**src/rtl/estacao_reserva_ua_pkg.sv**
```systemverilog
// Shared definitions for the add/sub/address reservation station.
// Contents: widths, opcodes, the per-entry record, the FU-side state enum
// and a helper that maps an entry index to its broadcast tag.
package estacao_reserva_ua_pkg;

    localparam int TAG_W  = 3;
    localparam int DATA_W = 16;
    localparam int CDB_W  = TAG_W + DATA_W;

    localparam logic [TAG_W-1:0] TAG_NONE = '0;

    typedef enum logic [2:0] {
        OP_NONE = 3'b000,
        OP_ADD  = 3'b001,
        OP_SUB  = 3'b010,
        OP_LD   = 3'b011,
        OP_ST   = 3'b100
    } op_e;

    // One station slot. busy/disp encode FREE/WAIT/READY/EXEC together
    // with the Q fields.
    typedef struct packed {
        logic              busy;
        logic              disp;
        op_e               op;
        logic [DATA_W-1:0] vj;
        logic [DATA_W-1:0] vk;
        logic [TAG_W-1:0]  qj;
        logic [TAG_W-1:0]  qk;
    } rs_entry_t;

    // Functional unit side: either nothing dispatched or one entry executing.
    typedef enum logic {
        FU_IDLE = 1'b0,
        FU_EXEC = 1'b1
    } fu_state_e;

    function automatic logic [TAG_W-1:0] entry_tag(input int base_id, input int idx);
        return TAG_W'(base_id + idx);
    endfunction

endpackage

```
**src/rtl/estacao_reserva_ua_if.sv**
```systemverilog
// Bundle of the station's issue, CDB and functional-unit signals.
// slave  : the reservation station itself.
// master : the surroundings (issue stage, CDB, functional unit).
interface estacao_reserva_ua_if #(
    parameter int N_ENTRIES = 3
);
    import estacao_reserva_ua_pkg::*;

    // issue stage
    logic                 issue_valid;
    logic [2:0]           issue_op;
    logic [DATA_W-1:0]    issue_vj;
    logic [DATA_W-1:0]    issue_vk;
    logic [TAG_W-1:0]     issue_qj;
    logic [TAG_W-1:0]     issue_qk;
    logic                 issue_ready;
    logic [TAG_W-1:0]     issue_tag;
    // common data bus
    logic                 cdb_valid;
    logic [CDB_W-1:0]     cdb_bus;
    // functional unit
    logic                 fu_conf;
    logic [TAG_W-1:0]     fu_tag;
    logic [DATA_W-1:0]    Dado1;
    logic [DATA_W-1:0]    Dado2;
    logic [2:0]           op;
    logic [TAG_W-1:0]     ID_out;
    // debug
    logic [N_ENTRIES-1:0] busy_vec;

    modport slave (
        input  issue_valid, issue_op, issue_vj, issue_vk, issue_qj, issue_qk,
        input  cdb_valid, cdb_bus, fu_conf, fu_tag,
        output issue_ready, issue_tag, Dado1, Dado2, op, ID_out, busy_vec
    );

    modport master (
        output issue_valid, issue_op, issue_vj, issue_vk, issue_qj, issue_qk,
        output cdb_valid, cdb_bus, fu_conf, fu_tag,
        input  issue_ready, issue_tag, Dado1, Dado2, op, ID_out, busy_vec
    );

endinterface

```
**src/rtl/estacao_reserva_ua_prio_enc_low.sv**
```systemverilog
// Lowest-set-bit priority encoder.
// Ports: req   - request vector
//        valid - at least one request bit set
//        idx   - index of the lowest set bit (0 when valid=0)
module prio_enc_low #(
    parameter int N     = 3,
    parameter int IDX_W = (N > 1) ? $clog2(N) : 1
) (
    input  logic [N-1:0]     req,
    output logic             valid,
    output logic [IDX_W-1:0] idx
);

    // NOTE: every output of a combinational block gets a default before any
    // conditional assignment; a missing path would otherwise infer a latch.
    always_comb begin
        valid = 1'b0;
        idx   = '0;
        // Scan downwards so the lowest set bit is the last one written.
        for (int i = N - 1; i >= 0; i--) begin
            if (req[i]) begin
                valid = 1'b1;
                idx   = IDX_W'(i);
            end
        end
    end

endmodule

```
**src/rtl/estacao_reserva_ua.sv**
```systemverilog
// Reservation station feeding the integer add/sub/address unit.
// Holds issued instructions until both operands are valid (capturing them
// from the CDB), then dispatches one at a time and holds the FU inputs
// stable until the unit confirms completion with the matching tag.
// Ports: CLK - clock, rising edge
//        CLR - asynchronous reset, active low
//        bus - station side of estacao_reserva_ua_if (issue, CDB, FU, debug)
module estacao_reserva_ua
    import estacao_reserva_ua_pkg::*;
#(
    parameter int N_ENTRIES = 3,
    parameter int BASE_ID   = 1
) (
    input logic                  CLK,
    input logic                  CLR,
    estacao_reserva_ua_if.slave  bus
);

    localparam int IDX_W = (N_ENTRIES > 1) ? $clog2(N_ENTRIES) : 1;

    rs_entry_t            ent_q [N_ENTRIES];
    rs_entry_t            ent_d [N_ENTRIES];

    logic [N_ENTRIES-1:0] free_vec;
    logic [N_ENTRIES-1:0] ready_vec;
    logic [N_ENTRIES-1:0] busy_v;
    logic                 free_any;
    logic                 ready_any;
    logic [IDX_W-1:0]     free_idx;
    logic [IDX_W-1:0]     ready_idx;

    fu_state_e            fu_state_q;
    fu_state_e            fu_state_d;
    logic                 do_dispatch;
    logic                 do_complete;

    logic [DATA_W-1:0]    dado1_q, dado1_d;
    logic [DATA_W-1:0]    dado2_q, dado2_d;
    op_e                  op_q, op_d;
    logic [TAG_W-1:0]     id_q, id_d;

    logic [TAG_W-1:0]     cdb_tag;
    logic [DATA_W-1:0]    cdb_val;
    logic                 cdb_hit;
    logic                 issue_take;

    assign cdb_tag    = bus.cdb_bus[CDB_W-1:DATA_W];
    assign cdb_val    = bus.cdb_bus[DATA_W-1:0];
    assign cdb_hit    = bus.cdb_valid && (cdb_tag != TAG_NONE);
    assign issue_take = bus.issue_valid && free_any;

    // Per-entry status from registered state only, so a capture on one edge
    // makes the entry dispatchable on the following edge at the earliest.
    always_comb begin
        free_vec  = '0;
        ready_vec = '0;
        busy_v    = '0;
        for (int i = 0; i < N_ENTRIES; i++) begin
            free_vec[i]  = !ent_q[i].busy;
            busy_v[i]    = ent_q[i].busy;
            ready_vec[i] = ent_q[i].busy && !ent_q[i].disp &&
                           (ent_q[i].qj == TAG_NONE) && (ent_q[i].qk == TAG_NONE);
        end
    end

    prio_enc_low #(.N(N_ENTRIES), .IDX_W(IDX_W)) u_free_sel (
        .req   (free_vec),
        .valid (free_any),
        .idx   (free_idx)
    );

    prio_enc_low #(.N(N_ENTRIES), .IDX_W(IDX_W)) u_ready_sel (
        .req   (ready_vec),
        .valid (ready_any),
        .idx   (ready_idx)
    );

    // FU-side FSM: next state and the registered FU operand/tag outputs.
    // Completion drops to idle, so the next dispatch is one edge later.
    always_comb begin
        fu_state_d  = fu_state_q;
        do_dispatch = 1'b0;
        do_complete = 1'b0;
        dado1_d     = dado1_q;
        dado2_d     = dado2_q;
        op_d        = op_q;
        id_d        = id_q;
        case (fu_state_q)
            FU_IDLE: begin
                if (ready_any) begin
                    do_dispatch = 1'b1;
                    fu_state_d  = FU_EXEC;
                    dado1_d     = ent_q[ready_idx].vj;
                    dado2_d     = ent_q[ready_idx].vk;
                    op_d        = ent_q[ready_idx].op;
                    id_d        = entry_tag(BASE_ID, int'(ready_idx));
                end
            end
            FU_EXEC: begin
                // Tag-0 pulses and stale tags simply fail this compare.
                if (bus.fu_conf && (bus.fu_tag == id_q)) begin
                    do_complete = 1'b1;
                    fu_state_d  = FU_IDLE;
                    dado1_d     = '0;
                    dado2_d     = '0;
                    op_d        = OP_NONE;
                    id_d        = TAG_NONE;
                end
            end
            default: fu_state_d = FU_IDLE;
        endcase
    end

    // Entry updates. Issue only targets an entry free in registered state,
    // so it never collides with the entry being completed this edge.
    always_comb begin
        for (int i = 0; i < N_ENTRIES; i++) begin
            ent_d[i] = ent_q[i];

            if (cdb_hit && ent_q[i].busy) begin
                if (ent_q[i].qj == cdb_tag) begin
                    ent_d[i].vj = cdb_val;
                    ent_d[i].qj = TAG_NONE;
                end
                if (ent_q[i].qk == cdb_tag) begin
                    ent_d[i].vk = cdb_val;
                    ent_d[i].qk = TAG_NONE;
                end
            end

            if (do_dispatch && (ready_idx == IDX_W'(i))) begin
                ent_d[i].disp = 1'b1;
            end

            // At most one entry has disp set: the one currently executing.
            if (do_complete && ent_q[i].disp) begin
                ent_d[i] = '0;
            end

            if (issue_take && (free_idx == IDX_W'(i))) begin
                ent_d[i].busy = 1'b1;
                ent_d[i].disp = 1'b0;
                ent_d[i].op   = op_e'(bus.issue_op);
                // Bypass: a producer broadcasting in the issue cycle would
                // otherwise be missed forever.
                if (cdb_hit && (bus.issue_qj == cdb_tag)) begin
                    ent_d[i].vj = cdb_val;
                    ent_d[i].qj = TAG_NONE;
                end else begin
                    ent_d[i].vj = bus.issue_vj;
                    ent_d[i].qj = bus.issue_qj;
                end
                if (cdb_hit && (bus.issue_qk == cdb_tag)) begin
                    ent_d[i].vk = cdb_val;
                    ent_d[i].qk = TAG_NONE;
                end else begin
                    ent_d[i].vk = bus.issue_vk;
                    ent_d[i].qk = bus.issue_qk;
                end
            end
        end
    end

    // NOTE: the entry array is reset in full, not just its busy bits: a
    // reset must discard in-flight work and leave values observable as zero.
    always_ff @(posedge CLK or negedge CLR) begin
        if (!CLR) begin
            for (int i = 0; i < N_ENTRIES; i++) begin
                ent_q[i] <= '0;
            end
        end else begin
            for (int i = 0; i < N_ENTRIES; i++) begin
                ent_q[i] <= ent_d[i];
            end
        end
    end

    // NOTE: sequential state uses non-blocking assignments so every register
    // samples pre-edge values regardless of statement order.
    always_ff @(posedge CLK or negedge CLR) begin
        if (!CLR) begin
            fu_state_q <= FU_IDLE;
            dado1_q    <= '0;
            dado2_q    <= '0;
            op_q       <= OP_NONE;
            id_q       <= TAG_NONE;
        end else begin
            fu_state_q <= fu_state_d;
            dado1_q    <= dado1_d;
            dado2_q    <= dado2_d;
            op_q       <= op_d;
            id_q       <= id_d;
        end
    end

    assign bus.issue_ready = free_any;
    assign bus.issue_tag   = free_any ? entry_tag(BASE_ID, int'(free_idx)) : TAG_NONE;
    assign bus.Dado1       = dado1_q;
    assign bus.Dado2       = dado2_q;
    assign bus.op          = op_q;
    assign bus.ID_out      = id_q;
    assign bus.busy_vec    = busy_v;

endmodule

```
**src/flat_wrapper.sv**
```systemverilog
// flat-port wrapper written by rule: the top's interface ports become plain ports
module estacao_reserva_ua_flat import estacao_reserva_ua_pkg::*;
#(
    parameter int N_ENTRIES = 3,
    parameter int BASE_ID   = 1
)
  (CLK, CLR, bus_issue_valid, bus_issue_op, bus_issue_vj, bus_issue_vk, bus_issue_qj, bus_issue_qk, bus_cdb_valid, bus_cdb_bus, bus_fu_conf, bus_fu_tag, bus_issue_ready, bus_issue_tag, bus_Dado1, bus_Dado2, bus_op, bus_ID_out, bus_busy_vec);
  estacao_reserva_ua_if #(.N_ENTRIES(N_ENTRIES)) bus_i ();
  input logic CLK;
  input logic CLR;
  input wire logic [$bits(bus_i.issue_valid)-1:0] bus_issue_valid;
  input wire logic [$bits(bus_i.issue_op)-1:0] bus_issue_op;
  input wire logic [$bits(bus_i.issue_vj)-1:0] bus_issue_vj;
  input wire logic [$bits(bus_i.issue_vk)-1:0] bus_issue_vk;
  input wire logic [$bits(bus_i.issue_qj)-1:0] bus_issue_qj;
  input wire logic [$bits(bus_i.issue_qk)-1:0] bus_issue_qk;
  input wire logic [$bits(bus_i.cdb_valid)-1:0] bus_cdb_valid;
  input wire logic [$bits(bus_i.cdb_bus)-1:0] bus_cdb_bus;
  input wire logic [$bits(bus_i.fu_conf)-1:0] bus_fu_conf;
  input wire logic [$bits(bus_i.fu_tag)-1:0] bus_fu_tag;
  output wire logic [$bits(bus_i.issue_ready)-1:0] bus_issue_ready;
  output wire logic [$bits(bus_i.issue_tag)-1:0] bus_issue_tag;
  output wire logic [$bits(bus_i.Dado1)-1:0] bus_Dado1;
  output wire logic [$bits(bus_i.Dado2)-1:0] bus_Dado2;
  output wire logic [$bits(bus_i.op)-1:0] bus_op;
  output wire logic [$bits(bus_i.ID_out)-1:0] bus_ID_out;
  output wire logic [$bits(bus_i.busy_vec)-1:0] bus_busy_vec;
  assign bus_i.issue_valid = bus_issue_valid;
  assign bus_i.issue_op = bus_issue_op;
  assign bus_i.issue_vj = bus_issue_vj;
  assign bus_i.issue_vk = bus_issue_vk;
  assign bus_i.issue_qj = bus_issue_qj;
  assign bus_i.issue_qk = bus_issue_qk;
  assign bus_i.cdb_valid = bus_cdb_valid;
  assign bus_i.cdb_bus = bus_cdb_bus;
  assign bus_i.fu_conf = bus_fu_conf;
  assign bus_i.fu_tag = bus_fu_tag;
  assign bus_issue_ready = bus_i.issue_ready;
  assign bus_issue_tag = bus_i.issue_tag;
  assign bus_Dado1 = bus_i.Dado1;
  assign bus_Dado2 = bus_i.Dado2;
  assign bus_op = bus_i.op;
  assign bus_ID_out = bus_i.ID_out;
  assign bus_busy_vec = bus_i.busy_vec;
  estacao_reserva_ua #(.N_ENTRIES(N_ENTRIES), .BASE_ID(BASE_ID)) u_core (.CLK(CLK), .CLR(CLR), .bus(bus_i));
endmodule
```
**config.mk**
```make
export PLATFORM = asap7
export DESIGN_NAME = estacao_reserva_ua_flat
export DESIGN_NICKNAME = d
export VERILOG_FILES = /design/src/rtl/estacao_reserva_ua_pkg.sv /design/src/rtl/estacao_reserva_ua_if.sv /design/src/rtl/estacao_reserva_ua_prio_enc_low.sv /design/src/rtl/estacao_reserva_ua.sv /design/src/flat_wrapper.sv
export SDC_FILE = /design/constraint.sdc
export NUM_CORES = 1
export LEC_CHECK = 0
export BUFFER_PORTS_ARGS = -buffer_cell BUFx2_ASAP7_75t_R
export CAP_MARGIN = 5
export CORE_MARGIN = 1
export CORE_UTILIZATION = 50
export CORNER = BC
export CTS_CLUSTER_SIZE = 40
export DETAILED_ROUTE_END_ITERATION = 12
export PLACE_DENSITY = 0.74
export SLEW_MARGIN = 5
export SYNTH_ARGS = -nofsm -noshare
export SYNTH_HDL_FRONTEND = slang
export SYNTH_SLANG_ARGS = --single-unit
export TNS_END_PERCENT = 50
```
**constraint.sdc**
```tcl
# times in ps, capacitances in fF
create_clock -name CLK -period 220 [get_ports CLK]
set_clock_uncertainty 10 [all_clocks]
set_input_delay 11 -clock CLK [delete_from_list [all_inputs] [get_ports CLK]]
set_output_delay 11 -clock CLK [all_outputs]
set_load 5 [all_outputs]
```
# Word level (Yosys, flattened, before mapping)
# Index checks and enable logic that the tools add are counted.
[totals]
ff_bits = 168
in_bits = 68
out_inout_bits = 45
word_cells = 166
[classes]
addsub = 2
magnitude_cmp = 1
eq_ne = 15
muxes = 60
bitwise = 2
reduce_logical = 60
[ops]
columns = ["operator", "n"]
rows = [
  ["43-bit two-way mux", 6],
  ["16-bit two-way mux", 11],
  ["38-bit two-way mux", 3],
  ["43-bit binary-select mux with 2-bit select", 1],
  ["41-bit two-way mux", 2],
  ["16-bit case mux with 2 select lines", 2],
  ["3-bit nonzero test", 13],
  ["3-bit two-way mux", 12],
  ["3-bit == test", 9],
  ["1-bit logical AND", 26],
  ["3-bit zero test", 6],
  ["1-bit two-way mux", 14],
  ["2-bit AND reduction", 7],
  ["2-bit two-way mux", 6],
  ["3-bit case mux with 2 select lines", 2],
  ["1-bit by 2-bit adder with 3-bit output (first input constant)", 2],
  ["2-bit nonzero test", 3],
  ["2-bit by 1-bit == test with 1-bit output (second input constant)", 2],
  ["2-bit == test (second input constant)", 2],
  ["2-bit zero test", 2],
  ["3-bit greater-or-equal comparator (second input constant)", 1],
  ["1-bit zero test", 3],
  ["2-bit NOT with 3-bit output", 1],
  ["2-bit by 1-bit != test with 1-bit output (second input constant)", 1],
  ["other kinds (3)", 3],
]

# Depth between registers and ports, before layout
[logic_depth]
word_depth = 13
depth_mapped = 9

# By module
# From an unflattened synthesis, not the netlist that was laid out.
[unflattened]
hier_cells = 1277
hier_area_um2 = 174.668
[modules_own_cells]
columns = ["module", "n_inst", "cells_per_inst", "area_per_inst_um2", "seq_area_each_um2"]
rows = [
  ["estacao_reserva_ua", 1, 1267, 173.881, 63.685],
  ["prio_enc_low", 2, 5, 0.394, 0.000],
]

# Worst setup path before layout
# Ideal clock, no wire load.
[synth_path]
path_kind = "reg2reg"
startpoint = "reg u_core.id_q[0] (netlist: u_core.bus.ID_out[0])"
endpoint = "reg u_core.ent_q[71] (netlist name)"
arrival_ps = 194.5
slack_ps = 0.0
stages_incl_launch_ff = 8
period_less_slack_ps = 220.0
path_cell_list = "DFFASRHQNx1 > XOR2x1 > AND5x1 > BUFx6f > AOI211x1 > BUFx3 > BUFx4f > AOI22x1"
[synth_between]
elab_chain_cells = 7
word_cells_on_any_way = 10
cone_classes = "1 x eq/ne; 4 x mux; 5 x reduce/logical"
[synth_lines]
columns = ["element", "line_no", "rtl"]
rows = [
  ["start, declared", "estacao_reserva_ua.sv:40", "logic [TAG_W-1:0] id_q, id_d;"],
  ["start signal, assigned", "estacao_reserva_ua.sv:192", "id_q <= id_d;"],
  ["3-bit == test (*)", "estacao_reserva_ua.sv:101", "if (bus.fu_conf && (bus.fu_tag == id_q)) begin"],
  ["1-bit logical AND (*)", "estacao_reserva_ua.sv:101", ""],
  ["1-bit two-way mux (*)", "estacao_reserva_ua.sv:101", ""],
  ["1-bit two-way mux (*)", "estacao_reserva_ua.sv:88", "case (fu_state_q)"],
  ["1-bit logical AND (*)", "estacao_reserva_ua.sv:136", "if (do_complete && ent_q[i].disp) begin"],
  ["3-bit nonzero test (no source line) or 43-bit two-way mux (tied branches)", "-", ""],
  ["2-bit AND reduction (no source line) or 43-bit two-way mux (tied branches)", "-", ""],
  ["end signal, assigned by index", "estacao_reserva_ua.sv:173", "ent_q[i] <= ent_d[i];"],
  ["end, declared", "estacao_reserva_ua.sv:21", "rs_entry_t ent_q [N_ENTRIES];"],
]
# Mark *: on every way between the ends. The rest lies on a longest branch, timed or not. The select of a mux whose other input is x is not followed.
# A chain may end at the register's enable or synchronous reset.

# Worst setup path after layout
[layout_path]
startpoint = "reg u_core.ent_q, in the netlist u_core.bus.busy_vec[0]"
endpoint = "reg u_core.dado1_q[11] (netlist: u_core.bus.Dado1[11])"
[layout_between]
elab_chain_cells = 10
word_cells_on_any_way = 13
cone_classes = "1 x eq/ne; 7 x mux; 1 x bitwise; 4 x reduce/logical"
[layout_lines]
columns = ["element", "line_no", "rtl"]
rows = [
  ["1-bit logical AND (*) (2 in series)", "estacao_reserva_ua.sv:61", "ready_vec[i] = ent_q[i].busy && !ent_q[i].disp &&"],
  ["1-bit logical AND (*)", "estacao_reserva_ua.sv:62", "(ent_q[i].qj == TAG_NONE) && (ent_q[i].qk == TAG_NONE);"],
  ["2-bit two-way mux", "estacao_reserva_ua_prio_enc_low.sv:21", "if (req[i]) begin"],
  ["2-bit NOT with 3-bit output (not written as such)", "estacao_reserva_ua.sv:93", "dado1_d = ent_q[ready_idx].vj;"],
  ["43-bit binary-select mux with 2-bit select", "estacao_reserva_ua.sv:93", ""],
  ["41-bit two-way mux (not written as such) (2 in series)", "estacao_reserva_ua.sv:93", ""],
  ["16-bit two-way mux", "estacao_reserva_ua.sv:90", "if (ready_any) begin"],
  ["16-bit case mux with 2 select lines", "estacao_reserva_ua.sv:88", ""],
  ["end signal, assigned", "estacao_reserva_ua.sv:189", "dado1_q <= dado1_d;"],
  ["end, declared", "estacao_reserva_ua.sv:37", "logic [DATA_W-1:0] dado1_q, dado1_d;"],
]
# Marked as above.

==> flow_summary.ini <==
[logic_synthesis]
synth_cells = 977
avgSynthCellArea_um2 = 0.151
synth_top_area_frac = 0.430
synth_area_leaders = DFFASRHQNx1 43%, AOI22x1 9.4%, AO21x1 7.9%, AOI21x1 6.5%, INVx1 4.2%
yosysTopAreaCell = DFFASRHQNx1
synth-main-ff-cell = DFFASRHQNx1
syn_area_um2 = 147
synth_cell_types = 41
synth-seq-cells = 167
async_flop_share = 1.00
yosysSeqAreaShare = 0.430
yosys_warnings = 1

[placement]
place_congestion = 0.585
port_buffers = 110
dp_slack_ps = -4.42
hpwl_um = 2650

[timing]
tns_ps = -27.2
drv_slew = 0
setup_ws_ps = -3.83
fin_crit_ps = 224
fin_crit_sh = 1.02
rsz0062_at_grt = yes
slew-limit-headroom = 0.664
tightest_slew_ps = 107
hold_viol = 0
max_clock_freq_mhz = 4470
setup-violations-final = 20

[setup_path]
cp-end-kind = flop
crit_slowest_cell = DFFASRHQNx1
crit_path_max_incr_delay_ps = 49
cp.arrival_ps = 262
worstSetupPathType = flop to flop
r2r_cells = 7
worstPathMaxFanout = 13
crit_required_ps = 258
worstPathCellList = BUFx3 -> INVx4 -> AND5x2 -> OA21x2 -> BUFx6f -> OA211x2 -> AO221x1
crit_buf_inv = 3
crit_cells = 7
crit_path_start_kind = flop
cpLargestDelayFamily = compound AO/OA/AOI/OAI gates

[power]
leakage_nw = 105
comb_power_share = 0.530
p_switching_mw = 2.95
ir_drop_uv = 11700
p_int_mw = 4.31
clkPwrFrac = 0.143
power_density_nw_per_um2 = 37000
seqPwrFrac = 0.328
swShare = 0.406

[floorplanning]
core_um2 = 291
dieArea_um2 = 367
die_y_um = 19.2
ios = 113
rows = 63
die_w_um = 19.2
start_util = 0.506

[cts]
cts_tree = done
clkTransAtPathRegs_ps = 14
cts_buffer_depth = 2
cts_root_buf = BUFx4
clkLatencyLatePin_ps = 66
cts_buffers = 17
clock_sinks = 167
ctsHtreeMaxLevel = 4

[routing]
route.detailed.drc = 0
antenna_left = 0
wire_per_inst_um = 2.44
num_vias = 12700
routed_wl_um = 4130
dr.pass1.iters = 4
viasPerCell = 7.52
drt_iter0_markers = 361

[status]
status = finished with violations
violations = setup timing

[job]
drv_cap = 0

[layout]
diodes = 0
layout.nets = 1624
drive_gt1_frac = 0.391
synthToLayoutAreaGrowth_pct = 33.1

[grt]
grt_start_max_net_pins = 49
grt_overflow = 0
grt_pass1_wl_um = 6240
grt_usage = 0.135
grt_pass1_vias = 11500

[hold_path]
hp-class = input pin to asynchronous set/reset pin
flip-flops by register name, indices dropped and copies added, names as in the netlist:
signal	cells
u_core.bus.Dado1	16
u_core.bus.busy_vec	3
u_core.bus.ID_out	2
u_core.ent_q	126
u_core.bus.op	3
u_core.bus.Dado2	16
u_core.fu_state_q	1
worst reg2reg max path, stage delays in order (launching register included):
cell and delay, ps:
DFFASRHQNx1 49, BUFx3 21, INVx4 8, AND5x2 37
OA21x2 27, BUFx6f 18, OA211x2 25, AO221x1 14
cells in the mapped netlist (2+ instances only):
library cell	number
AND5x2	2
BUFx2	38
AND4x1	6
XOR2x1	2
AND2x4	4
BUFx6f	12
NAND2x2	3
OR3x1	3
AOI21x1	82
AO21x1	133
AND3x1	3
INVx2	2
BUFx3	23
AND2x2	5
BUFx12f	10
OA21x2	5
BUFx4f	4
NAND2x1	48
AO32x1	23
NOR2x1	9
AND5x1	8
DFFASRHQNx1	167
INVx1	142
OAI21x1	33
OA211x2	27
OR5x1	6
XOR2x2	24
AOI22x1	95
AO222x2	7
AO221x1	28
AOI211x1	6
XNOR2x2	8
routing by layer:
metal	track usage	wire length (µm)	vias to the layer above
M6	0	0	0
M7	0	0	-
M2	0.299	1240	6849
M3	0.292	2130	1272
M5	0.0334	138	0
M4	0.0346	617	159
M1	-	-	4461
path summary, 6_finish.rpt:
kind	from	end	slack, ps
worst min register to register	u_core.ent_q[114]	u_core.ent_q[114]	29
worst max-delay path	u_core.bus.busy_vec[0]	u_core.bus.Dado1[11]	-4
max in group asynchronous	CLR	u_core.ent_q[83]	119
worst min-delay path	CLR	u_core.bus.Dado2[8]	1
worst max register to register	u_core.bus.busy_vec[0]	u_core.bus.Dado1[11]	-4
min in group CLK	bus_issue_vk[8]	u_core.ent_q[14]	3
power groups by stage:
stage / logic [mW] / registers, mW / clock network, mW
after floorplan: 2.83 / 2.37 / 0
after global placement: 3.43 / 2.39 / 0
after detailed placement: 3.47 / 2.40 / 0
after CTS: 3.67 / 2.37 / 1.04
after global routing: 3.98 / 2.40 / 1.07
final: 3.85 / 2.38 / 1.04
placed cells by master (no fill, tap or decap), types with 3 or more instances in the layout:
| master | n |
|---|---|
| AND2x2 | 4 |
| AND2x4 | 3 |
| AND2x6 | 3 |
| AND4x1 | 5 |
| AND5x1 | 5 |
| AND5x2 | 5 |
| AO21x1 | 131 |
| AO221x1 | 28 |
| AO222x2 | 7 |
| AO32x1 | 23 |
| AOI211x1 | 6 |
| AOI21x1 | 82 |
| AOI22x1 | 95 |
| BUFx10 | 18 |
| BUFx12 | 3 |
| BUFx12f | 9 |
| BUFx2 | 354 |
| BUFx3 | 67 |
| BUFx6f | 46 |
| DFFASRHQNx1 | 167 |
| INVx1 | 142 |
| INVx3 | 3 |
| INVx4 | 5 |
| NAND2x1 | 47 |
| NAND2x2 | 5 |
| NOR2x1 | 9 |
| OA211x2 | 27 |
| OA21x2 | 5 |
| OAI21x1 | 33 |
| OR3x1 | 3 |
| OR5x1 | 5 |
| TIEHIx1 | 167 |
| XNOR2x2 | 8 |
| XOR2x2 | 24 |
cells by family after synthesis:
family | count (synthesis) | synth area share
XOR/XNOR | 34 | 0.0372
AND/OR/NAND/NOR | 100 | 0.0689
flip-flops | 167 | 0.430
other | 2 | 0.000594
AO/OA/AOI/OAI | 442 | 0.355
buffers and inverters | 232 | 0.109
repair_timing:
item                       in CTS  in global routing
hold endpoints to repair      294                  0
setup endpoints to repair     114                 99
setup buffers                   6                  7
pin swaps                      17                 44
resized for setup              18                 43
hold buffers                  244                  0
cloned                          5                  9
through the flow:
| step | util | hold slack, ps | cell area, µm² | cells | total power [mW] |
|---|---|---|---|---|---|
| after floorplan | - | -15.9 | 155 | 1144 | 5.20 |
| after global placement | 0.577 | 6.28 | 168 | 1392 | 5.82 |
| after detailed placement | 0.577 | 6.62 | 168 | 1392 | 5.87 |
| after CTS | 0.663 | 0.693 | 193 | 1679 | 7.08 |
| after global routing | 0.674 | 2.05 | 196 | 1695 | 7.45 |
| final | 0.674 | 1.04 | 196 | 1695 | 7.26 |
cell type report:
type                       instances  area (µm²)
fill                            1312        95.0
tie                              169        7.39
clock buffer                      23        4.39
timing repair buffer             478        41.2
clock inverter                     9       0.773
multi-input combinational        578        69.0
inverter                         145        6.42
sequential                       167        63.3
tap                              126        3.67
No activity file was read; power rests on OpenSTA's default activity.
